$ cat src/rtl/matmul_pkg.sv
// Shared definitions for the matmul result path: result-BRAM geometry helpers
// and the drain FSM state encoding.
package matmul_pkg;

    typedef enum logic [1:0] {
        IDLE   = 2'd0,
        READ   = 2'd1,
        DRAIN  = 2'd2,
        FINISH = 2'd3
    } stream_state_t;

    function automatic int calc_num_words(input int w_outer, input int chunk, input int i_outer);
        return (w_outer / chunk) * i_outer;
    endfunction

    // A single-word BRAM still needs a one-bit address port.
    function automatic int calc_addr_width(input int num_words);
        return ($clog2(num_words) < 1) ? 1 : $clog2(num_words);
    endfunction

endpackage

$ cat src/rtl/stream_fifo2.sv
// Two-entry register FIFO feeding the result stream; the caller guarantees it
// never pushes into a full FIFO nor pops an empty one.
module stream_fifo2 #(
    parameter int DW = 64
) (
    input  logic          clk,
    input  logic          rst_n,
    input  logic          i_push,
    input  logic [DW-1:0] i_data,
    input  logic          i_pop,
    output logic [DW-1:0] o_data,
    output logic [1:0]    o_count
);

    logic [DW-1:0] r_mem [2];
    logic          r_wptr;
    logic          r_rptr;
    logic [1:0]    r_count;

    always_ff @(posedge clk or negedge rst_n) begin
        if (!rst_n) begin
            r_mem[0] <= '0;
            r_mem[1] <= '0;
            r_wptr   <= 1'b0;
            r_rptr   <= 1'b0;
            r_count  <= 2'd0;
        end else begin
            if (i_push) begin
                r_mem[r_wptr] <= i_data;
                r_wptr        <= ~r_wptr;
            end
            if (i_pop) begin
                r_rptr <= ~r_rptr;
            end
            case ({i_push, i_pop})
                2'b10:   r_count <= r_count + 2'd1;
                2'b01:   r_count <= r_count - 2'd1;
                default: r_count <= r_count;
            endcase
        end
    end

    assign o_data  = r_mem[r_rptr];
    assign o_count = r_count;

endmodule

$ cat src/rtl/result_streamer.sv
// Drains the matmul result BRAM in address order onto an AXI-Stream style
// output, throttling reads so the 2-entry output FIFO can absorb any stall.
module result_streamer
    import matmul_pkg::*;
#(
    parameter int WIDTH              = 16,
    parameter int FRAC_WIDTH         = 8,
    parameter int CHUNK_SIZE         = 4,
    parameter int W_OUTER_DIMENSION  = 64,
    parameter int I_OUTER_DIMENSION  = 2754,
    localparam int NUM_WORDS  = calc_num_words(W_OUTER_DIMENSION, CHUNK_SIZE, I_OUTER_DIMENSION),
    localparam int ADDR_WIDTH = calc_addr_width(NUM_WORDS)
) (
    input  logic                        clk,
    input  logic                        rst_n,
    input  logic                        start,
    output logic                        busy,
    output logic                        done,
    output logic                        out_en,
    output logic [ADDR_WIDTH-1:0]       out_addr,
    input  logic [WIDTH*CHUNK_SIZE-1:0] out_dout,
    output logic [WIDTH*CHUNK_SIZE-1:0] m_tdata,
    output logic                        m_tvalid,
    input  logic                        m_tready,
    output logic                        m_tlast
);

    localparam int DW = WIDTH * CHUNK_SIZE;
    localparam logic [ADDR_WIDTH-1:0] LAST_ADDR = ADDR_WIDTH'(NUM_WORDS - 1);

    if (FRAC_WIDTH >= WIDTH) begin : g_frac_check
        $error("result_streamer: FRAC_WIDTH must be smaller than WIDTH");
    end

    stream_state_t         r_state;
    stream_state_t         w_next;
    logic [ADDR_WIDTH-1:0] r_addr;
    logic [ADDR_WIDTH-1:0] r_out_cnt;
    logic                  r_rd_pend;
    logic [1:0]            w_occ;
    logic [2:0]            w_commit;
    logic                  w_pop;
    logic                  w_start_ok;

    assign w_pop      = m_tvalid & m_tready;
    assign w_start_ok = (r_state == IDLE) & start;
    // Words that will still be held after this edge; a read issued now lands
    // two edges later, so counting the concurrent pop keeps 1 word/cycle.
    assign w_commit   = {1'b0, w_occ} + {2'b00, r_rd_pend} - {2'b00, w_pop};

    always_comb begin
        w_next = r_state;
        busy   = 1'b1;
        done   = 1'b0;
        out_en = 1'b0;
        case (r_state)
            IDLE: begin
                busy = 1'b0;
                if (start) w_next = READ;
            end
            READ: begin
                out_en = (w_commit < 3'd2);
                if (out_en && (r_addr == LAST_ADDR)) w_next = DRAIN;
            end
            DRAIN: begin
                if (w_pop && (r_out_cnt == LAST_ADDR)) w_next = FINISH;
            end
            FINISH: begin
                done   = 1'b1;
                w_next = IDLE;
            end
            default: w_next = IDLE;
        endcase
    end

    always_ff @(posedge clk or negedge rst_n) begin
        if (!rst_n) begin
            r_state   <= IDLE;
            r_addr    <= '0;
            r_out_cnt <= '0;
            r_rd_pend <= 1'b0;
        end else begin
            r_state   <= w_next;
            r_rd_pend <= out_en;
            if (w_start_ok) begin
                r_addr <= '0;
            end else if (out_en && (r_addr != LAST_ADDR)) begin
                r_addr <= r_addr + 1'b1;
            end
            if (w_start_ok) begin
                r_out_cnt <= '0;
            end else if (w_pop && (r_out_cnt != LAST_ADDR)) begin
                r_out_cnt <= r_out_cnt + 1'b1;
            end
        end
    end

    // BRAM data is valid the cycle after out_en, so the registered read flag is the push.
    stream_fifo2 #(
        .DW(DW)
    ) u_fifo (
        .clk    (clk),
        .rst_n  (rst_n),
        .i_push (r_rd_pend),
        .i_data (out_dout),
        .i_pop  (w_pop),
        .o_data (m_tdata),
        .o_count(w_occ)
    );

    assign out_addr = r_addr;
    assign m_tvalid = (w_occ != 2'd0);
    assign m_tlast  = m_tvalid & (r_out_cnt == LAST_ADDR);

endmodule

$ cat config.mk
export PLATFORM = asap7
export DESIGN_NAME = result_streamer
export DESIGN_NICKNAME = d
export VERILOG_FILES = /design/src/rtl/matmul_pkg.sv /design/src/rtl/stream_fifo2.sv /design/src/rtl/result_streamer.sv
export SDC_FILE = /design/constraint.sdc
export NUM_CORES = 1
export LEC_CHECK = 0
export BUFFER_PORTS_ARGS = -buffer_cell BUFx2_ASAP7_75t_R
export CORE_AREA = 2 2 18.4 18.6
export CORNER = WC
export CTS_CLUSTER_DIAMETER = 30
export DETAILED_ROUTE_END_ITERATION = 10
export DIE_AREA = 0 0 20.4 20.6
export PLACE_DENSITY = 0.76
export SLEW_MARGIN = 30
export SYNTH_ARGS = -nofsm -noshare
export SYNTH_HDL_FRONTEND = slang
export SYNTH_SLANG_ARGS = --single-unit
$ cat constraint.sdc
# times in ps, capacitances in fF
create_clock -name clk -period 983 [get_ports clk]
set_input_delay 98.3 -clock clk [delete_from_list [all_inputs] [get_ports clk]]
set_output_delay 98.3 -clock clk [all_outputs]
set_load 10 [all_outputs]
# After elaboration in Yosys (flattened, before gate mapping)
# Cells that the tools add are included.
# Widths: inputs -> output; s select.
[word_totals] register_bits=167 elab_cells=67
[op_classes] n_addsub=6 n_eq_ne=12 mux=18 bitwise=7 reduce_logical=11 n_lt_le_gt_ge=4
[ops] op="$mux 64" n=4
[ops] op="$bwmux 128" n=1
[ops] op="$demux 64 s1" n=1
[ops] op="$mux 16" n=4
[ops] op="$add 16x1->16 const B" n=2
[ops] op="$eq 16x16->1 const B" n=2
[ops] op="$ne 16x16->1 const B" n=2
[ops] op="$pmux 2 s4" n=1
[ops] op="$reduce_bool 2->1" n=4
[ops] op="$eq 2x2->1 const B" n=3
[ops] op="$mux 2" n=3
[ops] op="$ne 2x2->1 const B" n=3
[ops] op="$logic_and 1x1->1" n=5
[ops] op="$eq 2x1->1 const B" n=2
[ops] op="$ge 2x2->1 const B" n=2
[ops] op="$not 1->2" n=2
[ops] op="$pmux 2 s2" n=1
[ops] op="$add 2x1->3" n=1
[ops] op="$and 1x1->1" n=3
[ops] op="$lt 3x2->1 const B" n=1
[ops] op="$mux 1" n=3
[ops] op="$reduce_and 3->1" n=1
[ops] op="$sub 3x1->3" n=1
[ops] op="$add 2x1->2 const B" n=1
[ops] op="4 further kinds" n=5

# Longest topological paths before layout
# Gate-level depths: netlist (run 1).
[logic_depth] word_depth=8 mapped_depth=7

# Cells and area by module
# Synthesis (run 1) repeated with hierarchy kept, for this count alone.
[unflattened] cells_unflattened=854 hier_area_um2=124.674
[modules_own_cells] module="stream_fifo2" cells_each=647 instances=1 area_each_um2=95.134
[modules_own_cells] module="result_streamer" cells_each=207 instances=1 area_each_um2=29.539

# Least setup slack after synthesis (run 1)
# Ideal clock, no wire load.
[synth_path] kind="register to register" from="register r_addr[2] (netlist: out_addr[2])" to="register r_addr[10] (netlist: out_addr[10])" n_path_buf=1 path_slack_ps=441.8 arrival_time_ps=507.2 required_ps=949.0 path_stages_with_launch=8 setup_ps=34.0 cell_sequence="DFFASRHQNx1 -> INVx1 -> AND5x1 -> AO211x2 -> BUFx3 -> AO21x1 -> XNOR2x1 -> AND2x2"
[synth_via] elab_chain_len=3 elab_cells_between_ends=6 cone_classes="add/sub: 1; eq/ne: 1; mux: 2; reduce/logical: 2"
[synth_rtl] element="start: declaration" line_no="result_streamer.sv:37" text="logic [ADDR_WIDTH-1:0] r_addr;"
[synth_rtl] element="start signal: assignment" line_no="result_streamer.sv:88" text="r_addr <= r_addr + 1'b1;"
[synth_rtl] element="$add 16x1->16 / $ne 16x16->1 (equally long branches)" line_no="result_streamer.sv:88, result_streamer.sv:87"
[synth_rtl] element="$mux 16 / $logic_and 1x1->1 (equally long branches)" line_no="result_streamer.sv:87" text="end else if (out_en && (r_addr != LAST_ADDR)) begin"
[synth_rtl] element="$mux 16 / $reduce_bool 2->1 (equally long branches)"
# Parallel ways exist; a longest one is shown, timed or not. The select of a mux whose other input is x is not followed.
# A chain may end at the register's enable or synchronous reset.

# Worst setup path after layout (run 1)
[layout_path] from="register r_out_cnt[0]" to="output m_tlast"
[layout_via] elab_chain_len=2
[layout_rtl] element="start: declaration" line_no="result_streamer.sv:38" text="logic [ADDR_WIDTH-1:0] r_out_cnt;"
[layout_rtl] element="start signal: assignment" line_no="result_streamer.sv:93" text="r_out_cnt <= r_out_cnt + 1'b1;"
[layout_rtl] element="$eq 16x16->1" line_no="result_streamer.sv:113" text="assign m_tlast = m_tvalid & (r_out_cnt == LAST_ADDR);"
[layout_rtl] element="$and 1x1->1" line_no="result_streamer.sv:113"
[layout_rtl] element="end: declaration" line_no="result_streamer.sv:25" text="output logic m_tlast"
# No other way between the ends.

==> results.py, run 1 <==
metrics = {
    "yosys": {
        "ys.flop_type": "DFFASRHQNx1",
        "syn_inst": 844,
        "seq_area_frac_synth_pct": 52.1,
        "synth.avg_cell_area_um2": 0.144,
        "ys_types": 31,
        "syn_area_um2": 121,
        "async_reset_ff_share_pct": 100,
        "synth_seq_cells": 167,
        "yosys_warnings": 1,
    },
    "worst_hold_path": {
        "whs_path_depth": 2,
        "holdCritPathClass": "in -> reg",
        "min_from": "out_dout[58]",
        "holdPathEnd": "u_fifo.r_mem[58]",
    },
    "layout": {
        "area_delta_synth_final_pct": 26.3,
        "antenna_cells": 0,
        "fin_nets": 1275,
        "regArea_um2": 63.3,
        "drive_gt1_share_pct": 30.3,
        "multi_input_area_um2": 49.7,
        "nFillCells": 1324,
        "fin_cells": 1339,
    },
    "global_routing": {
        "grt_use_m3_pct": 12.3,
        "grt_max_degree": 91,
        "grt_pass1_vias": 7286,
        "grt_busiest_layer": "M2",
        "grt_remaining_overflow": 0,
        "grt_usage_pct": 6.75,
        "grtUsagem2_pct": 16.3,
        "grt_pass1_wl_mm": 3.77,
        "use_m4_pct": 2.46,
    },
    "timing": {
        "post-route-period-util_pct": 66.4,
        "worst_pin_slew_ps": 217,
        "tns_ps": 0,
        "hold_viol": 0,
        "max-slew-margin-rel_pct": 32.1,
        "rsz0062_at_grt": "no",
        "fin_crit_ps": 652,
        "fin_ws_ps": 331,
        "slew_viol_final": 0,
        "fmax_mhz": 1530,
        "final-setup-viol-count": 0,
        "whs_ps": 6.13,
        "finalClockSkew_ps": 9.67,
    },
    "setup_path": {
        "rr_worst_depth": 6,
        "cp_max_fo": 9,
        "cp-start-kind": "flip-flop",
        "regToRegStartpoint": "r_rd_pend",
        "r2r_end": "u_fifo.r_mem[101]",
        "r2r_slack_ps": 453,
        "cp.required_ps": 885,
        "critPathArrivalTime_ps": 554,
        "end_kind": "output port",
        "timing_worst_setup_path_type": "reg -> out",
    },
    "floorplanning": {
        "fp.dieH_um": 20.6,
        "start_util_pct": 46.0,
        "die-area_um2": 420,
        "die_x_um": 20.4,
        "core_um2": 264,
        "rows": 60,
        "ioPinCount": 153,
    },
    "detailed_routing": {
        "post-route-drc-count": 0,
        "drtAntennaViolNets": 0,
        "drt-vias-per-instance": 6.26,
        "wl_mm": 2.41,
        "num_vias": 8379,
        "firstDrtPassIters": 2,
        "drtIter0Drc": 285,
        "routedWlPerCell_um": 1.80,
    },
    "power": {
        "power_mw": 1.05,
        "irDropWorstVdd_v": 0.00386,
        "p_leak_nw": 1410,
        "powerDensity_mw_per_mm2": 6820,
    },
    "clocking": {
        "clock_latency_ps": 127,
        "tritoncts": "done",
        "ctsResizeCount": 0,
        "hold_buffers": 25,
        "clkTransAtPathRegs_ps": 26,
        "h-tree-depth": 4,
        "cts.sinks": 167,
        "cts_buffers": 17,
        "cts_buffer_depth": 2,
        "root_buffer": "BUFx4",
        "postCtsSetupRepairBufs": 0,
    },
    "placed_design": {
        "dp_slack_ps": 456,
        "port_buffers": 152,
        "hpwl_mm": 1.65,
        "dp.cells": 1236,
        "gp_congestion": 0.542,
    },
    "run_status": {
        "status": "finished, final reports clean",
    },
    "flow_run": {
        "cap_violations": 0,
    },
}
worst max path at each step:
stage,start,endpoint,slack [ps],cells after the start
floorplan,out_addr[2],out_addr[10],442,7
global placement,r_rd_pend,u_fifo.r_mem[35],473,4
detailed placement,r_rd_pend,u_fifo.r_mem[108],456,5
CTS,r_out_cnt[0],m_tlast,330,5
global route,r_out_cnt[0],m_tlast,310,5
finish,r_out_cnt[0],m_tlast,331,5
cells in the mapped netlist (2+ instances only):
library cell | instances | area (um^2)
BUFx3 | 2 | 0.175
XNOR2x1 | 3 | 0.525
BUFx2 | 52 | 3.79
OR4x1 | 14 | 1.43
NOR3x1 | 5 | 0.802
AND5x1 | 2 | 0.233
AND4x1 | 6 | 0.612
XOR2x2 | 4 | 0.642
OR3x1 | 11 | 0.962
AND2x2 | 15 | 1.31
NAND2x1 | 72 | 6.30
OAI21x1 | 10 | 1.17
AND3x1 | 14 | 1.22
NOR2x1 | 134 | 11.7
DFFASRHQNx1 | 167 | 63.3
INVx1 | 99 | 4.33
AO21x1 | 134 | 11.7
OR5x1 | 4 | 0.467
AOI21x1 | 4 | 0.467
OA211x2 | 5 | 0.583
OR2x2 | 2 | 0.175
XNOR2x2 | 9 | 1.44
OA21x2 | 68 | 6.94
stage by stage:
step | cell area [um^2] | util [%]
floorplan | 129 | -
global placement | 140 | 53.0
detailed placement | 140 | 53.1
CTS | 148 | 56.0
global route | 153 | 58.1
finish | 153 | 58.1
logic make-up (layout without fill, tap and decap cells):
group / after synthesis / count (layout) / share of synthesized area, %
and+or+nand+nor: 281 / 281 / 21.0
buffers and inverters: 154 / 363 / 6.95
other: 1 / 167 / 0.0360
AOI/OAI and AO/OA: 225 / 225 / 17.7
xor gates and xnor gates: 16 / 16 / 2.15
DFF: 167 / 167 / 52.1
routing by layer:
layer  vias up  routed length [um]
M1        3265                   -
M2        4486                 902
M3         510                1120
M4         116                 282
M5           2                  98
M6           0                   0
M7           -                   0
layout by cell type, fill, tap and decap left out, types with 5 or more instances in the layout:
cell type,count
AND2x2,15
AND3x1,14
AND4x1,6
AO21x1,134
BUFx10,16
BUFx16f,7
BUFx2,215
BUFx3,5
DFFASRHQNx1,167
INVx1,99
NAND2x1,72
NOR2x1,134
NOR3x1,5
OA211x2,5
OA21x2,68
OAI21x1,10
OR3x1,11
OR4x1,14
TIEHIx1,167
XNOR2x2,9
sequential cells by signal, indices dropped and copies added (netlist names):
name            count
out_addr           16
r_out_cnt          16
u_fifo.o_count      2
u_fifo.r_wptr       1
r_state             2
u_fifo.r_mem      128
r_rd_pend           1
u_fifo.r_rptr       1
report_power, final:
| part | total, mW | switching (mW) | internal [mW] |
|---|---|---|---|
| Clock | 0.132 | 0.0655 | 0.0659 |
| Sequential | 0.301 | 0.0554 | 0.245 |
| Combinational | 0.614 | 0.383 | 0.230 |
| Total | 1.05 | 0.504 | 0.541 |
critical path, stage by stage (launching register included):
cell and delay, ps:
DFFASRHQNx1 114, OR4x1 90, INVx1 23, AND4x1 88
AND2x2 51, BUFx2 58
cell type report:
type                       count  area share, %
tap                          120           2.28
clock buffer                  18           2.31
timing repair buffer         233           12.6
inverter                      99           2.82
multi-input combinational    522           32.4
sequential                   167           41.3
tie                          167           4.76
clock inverter                13           1.59
(Power assumes the default switching activity.)
==> run 2, diff against run 1 <==
clock period = 610 ps   (was 983 ps; I/O delays follow)
==> results.py, run 2 (synthesized netlist as in run 1, its figures left out) <==
metrics = {
    "power": {
        "powerDensity_mw_per_mm2": 10700,
        "p_leak_nw": 1450,
        "irDropWorstVdd_v": 0.00641,
        "power_mw": 1.69,
    },
    "timing": {
        "rsz0062_at_grt": "no",
        "worst_pin_slew_ps": 202,
        "max-slew-margin-rel_pct": 36.8,
        "hold_viol": 0,
        "post-route-period-util_pct": 96.7,
        "tns_ps": 0,
        "fin_crit_ps": 590,
        "finalClockSkew_ps": 8.92,
        "final-setup-viol-count": 0,
        "slew_viol_final": 0,
        "whs_ps": 11.0,
        "fmax_mhz": 1690,
    },
    "detailed_routing": {
        "firstDrtPassIters": 4,
        "post-route-drc-count": 0,
        "drtIter0Drc": 261,
        "drtAntennaViolNets": 0,
        "num_vias": 8766,
        "wl_mm": 2.51,
        "drt-vias-per-instance": 6.21,
        "routedWlPerCell_um": 1.78,
    },
    "layout": {
        "largest-register": "u_fifo.r_mem",
        "area_delta_synth_final_pct": 29.9,
        "final_common_cell": "BUFx2",
        "antenna_cells": 0,
        "final_cell_mix": "286 x BUFx2, 167 x DFFASRHQNx1, 167 x TIEHIx1",
        "fin_nets": 1346,
        "drive_gt1_share_pct": 34.2,
        "largest_reg_flops": 128,
    },
    "placed_design": {
        "gp_congestion": 0.558,
        "port_buffers": 152,
        "hpwl_mm": 1.73,
    },
    "floorplanning": {
        "die-area_um2": 420,
        "start_util_pct": 46.0,
        "rows": 60,
        "die_x_um": 20.4,
        "ioPinCount": 153,
        "core_um2": 264,
        "fp.dieH_um": 20.6,
    },
    "clocking": {
        "clock_latency_ps": 125,
        "cts.sinks": 167,
        "cts_buffers": 17,
        "clkTransAtPathRegs_ps": 27,
        "root_buffer": "BUFx4",
        "tritoncts": "done",
        "h-tree-depth": 4,
        "cts_buffer_depth": 2,
    },
    "setup_path": {
        "cp_max_fo": 9,
        "cp.required_ps": 549,
        "end_kind": "output port",
        "cp-start-kind": "flip-flop",
        "timing_worst_setup_path_type": "reg -> out",
        "critPathArrivalTime_ps": 529,
    },
    "global_routing": {
        "grt_pass1_wl_mm": 4.03,
        "grt_pass1_vias": 8224,
        "grt_remaining_overflow": 0,
        "grt_max_degree": 89,
        "grt_usage_pct": 7.15,
    },
    "run_status": {
        "status": "finished, final reports clean",
    },
    "worst_hold_path": {
        "holdCritPathClass": "in -> async",
    },
    "flow_run": {
        "cap_violations": 0,
    },
}
## run 2: through the flow
stage	worst slack (ps)	utilization [%]	instance area [um^2]	instances
detailed placement	97.3	53.4	141	1244
global placement	103	53.3	141	1242
global route	3.35	59.7	158	1411
floorplan	68.8	-	129	1010
finish	20.0	59.7	158	1411
CTS	0.546	59.5	157	1409
## run 2: worst paths after layout
kind	start	to	slack [ps]	depth (start not counted)
max	r_out_cnt[0]	m_tlast	20	5
min	rst_n	u_fifo.r_mem[122]	11	4
max reg2reg	out_addr[1]	out_addr[12]	87	6
min reg2reg	r_out_cnt[3]	r_out_cnt[3]	105	2
max in group asynchronous	rst_n	u_fifo.r_mem[60]	441	5
min in group clk	m_tready	u_fifo.o_count[1]	13	3
## run 2: power by group
group          internal (mW)  switching (mW)  leakage, nW  total (mW)
Combinational          0.367           0.621          975       0.989
Clock                  0.108           0.110          101       0.218
Sequential             0.395          0.0893          376       0.485
Total                  0.870           0.821         1450        1.69
## run 2: cell type report
type / count / area [um^2]
tie: 167 / 7.30
clock inverter: 14 / 2.64
clock buffer: 18 / 3.54
sequential: 167 / 63.3
fill: 1397 / 106
inverter: 99 / 4.33
timing repair buffer: 304 / 23.4
tap: 120 / 3.50
multi-input combinational: 522 / 49.7
## run 2: routing by layer
metal	vias up	track usage, %	wire length (um)
M7	-	0	0
M6	0	0	4
M5	4	2.12	96
M4	102	2.51	251
M3	514	14.3	1240
M2	4738	16.1	920
M1	3408	-	-
## run 2: timing repair
item	in CTS	in global routing
setup endpoints to repair	0	1
setup buffers	0	0
hold endpoints to repair	211	0
hold buffers	133	0
## run 2: critical path, stage by stage (launching register included)
cell and delay (ps):
DFFASRHQNx1 114, OR4x1 89, INVx1 23, AND4x2 76, AND2x2 42, BUFx2 57
==> run 3, diff against run 2 <==
==> constraint.sdc (replaced) <==
# times in ps, capacitances in fF
create_clock -name clk -period 610 [get_ports clk]
set_input_delay 91.5 -clock clk [delete_from_list [all_inputs] [get_ports clk]]
set_output_delay 91.5 -clock clk [all_outputs]
set_load 10 [all_outputs]
==> results.py, run 3 (synthesized netlist as in run 1, its figures left out) <==
metrics = {
    "detailed_routing": {
        "post-route-drc-count": 0,
        "num_vias": 8389,
        "drtIter0Drc": 214,
        "wl_m2_um": 910,
        "wl_m3_mm": 1.15,
        "drt-vias-per-instance": 6.23,
        "wl_mm": 2.41,
        "wl_m4_um": 251,
        "firstDrtPassIters": 4,
        "drtAntennaViolNets": 0,
        "routedWlPerCell_um": 1.79,
    },
    "layout": {
        "drive_gt1_share_pct": 30.8,
        "antenna_cells": 0,
        "largest-register": "u_fifo.r_mem",
        "final_cell_mix": "222 x BUFx2, 167 x DFFASRHQNx1, 167 x TIEHIx1",
        "final_util_pct": 57.6,
        "final_common_cell": "BUFx2",
        "fin_nets": 1283,
        "area_delta_synth_final_pct": 25.2,
        "largest_reg_flops": 128,
    },
    "global_routing": {
        "grt_pass1_vias": 7695,
        "grt_pass1_wl_mm": 3.86,
        "grt_max_degree": 85,
        "grt_remaining_overflow": 0,
        "grt_usage_pct": 6.89,
    },
    "setup_path": {
        "critPathCapture": "m_tlast",
        "slowest_stage": "DFFASRHQNx1",
        "critPathArrivalTime_ps": 497,
        "path_cells": "INVx1 -> AND4x1 -> AND4x2 -> AND2x2 -> BUFx2",
        "cp_max_fo": 9,
        "rr_worst_depth": 6,
        "timing_worst_setup_path_type": "reg -> out",
        "cp-start-kind": "flip-flop",
        "r2r_slack_ps": 90,
        "slowest_delay_ps": 116,
        "end_kind": "output port",
        "cp.required_ps": 519,
        "r2r_end": "out_addr[12]",
        "startpoint": "r_out_cnt[11]",
        "regToRegStartpoint": "out_addr[1]",
    },
    "floorplanning": {
        "core_um2": 264,
        "die-area_um2": 420,
        "rows": 60,
        "fp.dieH_um": 20.6,
        "die_x_um": 20.4,
        "start_util_pct": 46.0,
        "ioPinCount": 153,
    },
    "worst_hold_path": {
        "holdCritPathClass": "in -> async",
    },
    "timing": {
        "slew_viol_final": 0,
        "finalClockSkew_ps": 9.85,
        "worst_pin_slew_ps": 192,
        "hold_viol": 0,
        "post-route-period-util_pct": 96.6,
        "rsz0062_at_grt": "no",
        "final-setup-viol-count": 0,
        "fin_ws_ps": 21.0,
        "max-slew-margin-rel_pct": 40.1,
        "tns_ps": 0,
        "fmax_mhz": 1700,
        "fin_crit_ps": 589,
    },
    "clocking": {
        "cts_buffers": 17,
        "cts_buffer_depth": 2,
        "tritoncts": "done",
        "h-tree-depth": 4,
        "root_buffer": "BUFx4",
        "clkTransAtPathRegs_ps": 25,
        "clock_latency_ps": 125,
        "cts.sinks": 167,
    },
    "placed_design": {
        "dp_slack_ps": 99.2,
        "gp_congestion": 0.563,
        "port_buffers": 152,
        "hpwl_mm": 1.73,
    },
    "flow_run": {
        "cap_violations": 0,
    },
    "run_status": {
        "status": "finished, final reports clean",
    },
    "power": {
        "powerDensity_mw_per_mm2": 11000,
        "p_leak_nw": 1390,
        "irDropWorstVdd_v": 0.00571,
    },
}
run 3: cell types whose count changed in the layout (fill, tap and decap cells not counted), moves of 2 or more:
cell,before,now
CKINVDCx5p33,4,1
INVx6,3,1
BUFx3,2,9
BUFx5,8,2
BUFx10,16,18
INVx3,1,3
BUFx2,286,222
run 3: where the power goes:
part,switching [mW],leakage [nW],internal [mW]
sequential,0.0885,376,0.395
clock,0.0995,99.5,0.114
combinational,0.617,912,0.356
total,0.805,1390,0.865
run 3: worst min-delay path by stage:
stage / startpoint / endpoint / depth (start not counted)
after floorplan: rst_n / out_addr[0] / 0
after global placement: r_out_cnt[3] / r_out_cnt[3] / 2
after detailed placement: r_out_cnt[3] / r_out_cnt[3] / 2
after CTS: out_dout[22] / u_fifo.r_mem[86] / 2
after global routing: out_dout[42] / u_fifo.r_mem[106] / 3
final: rst_n / out_addr[2] / 4
run 3: through the flow:
| stage | instance area, um^2 | hold WS (ps) | cells | total power [mW] |
|---|---|---|---|---|
| global route | 152 | 14.6 | 1347 | 1.73 |
| CTS | 151 | 0.217 | 1341 | 1.68 |
| global placement | 141 | 104 | 1243 | 1.45 |
| detailed placement | 141 | 105 | 1246 | 1.46 |
| finish | 152 | 23.5 | 1347 | 1.67 |
| floorplan | 129 | 63.3 | 1010 | 1.31 |
run 3: critical path: cells and delay by family, from the launching register on:
kind | cells | cell delay (ps)
AND/OR/NAND/NOR | 3 | 167
flip-flops | 1 | 116
buffers and inverters | 2 | 88
run 3: cell type report:
cell class	instances	area, um^2
Clock buffer	20	3.95
Clock inverter	11	1.28
Fill cell	1389	112
Inverter	99	4.33
Multi-Input combinational cell	522	49.7
Sequential cell	167	63.3
Tap cell	120	3.50
Tie cell	167	7.30
Timing Repair Buffer	241	18.7
run 3: what timing repair did:
action,in CTS,in global routing
setup buffers,1,0
hold buffers,63,4
gates resized for setup,1,0
hold endpoints to repair,152,11
endpoints found under the setup margin,1,0
run 3: per-layer routing:
metal	track usage, %	vias up
M7	0	-
M6	0	0
M5	2.29	2
M4	2.57	107
M3	13.2	468
M2	15.9	4529
M1	-	3283
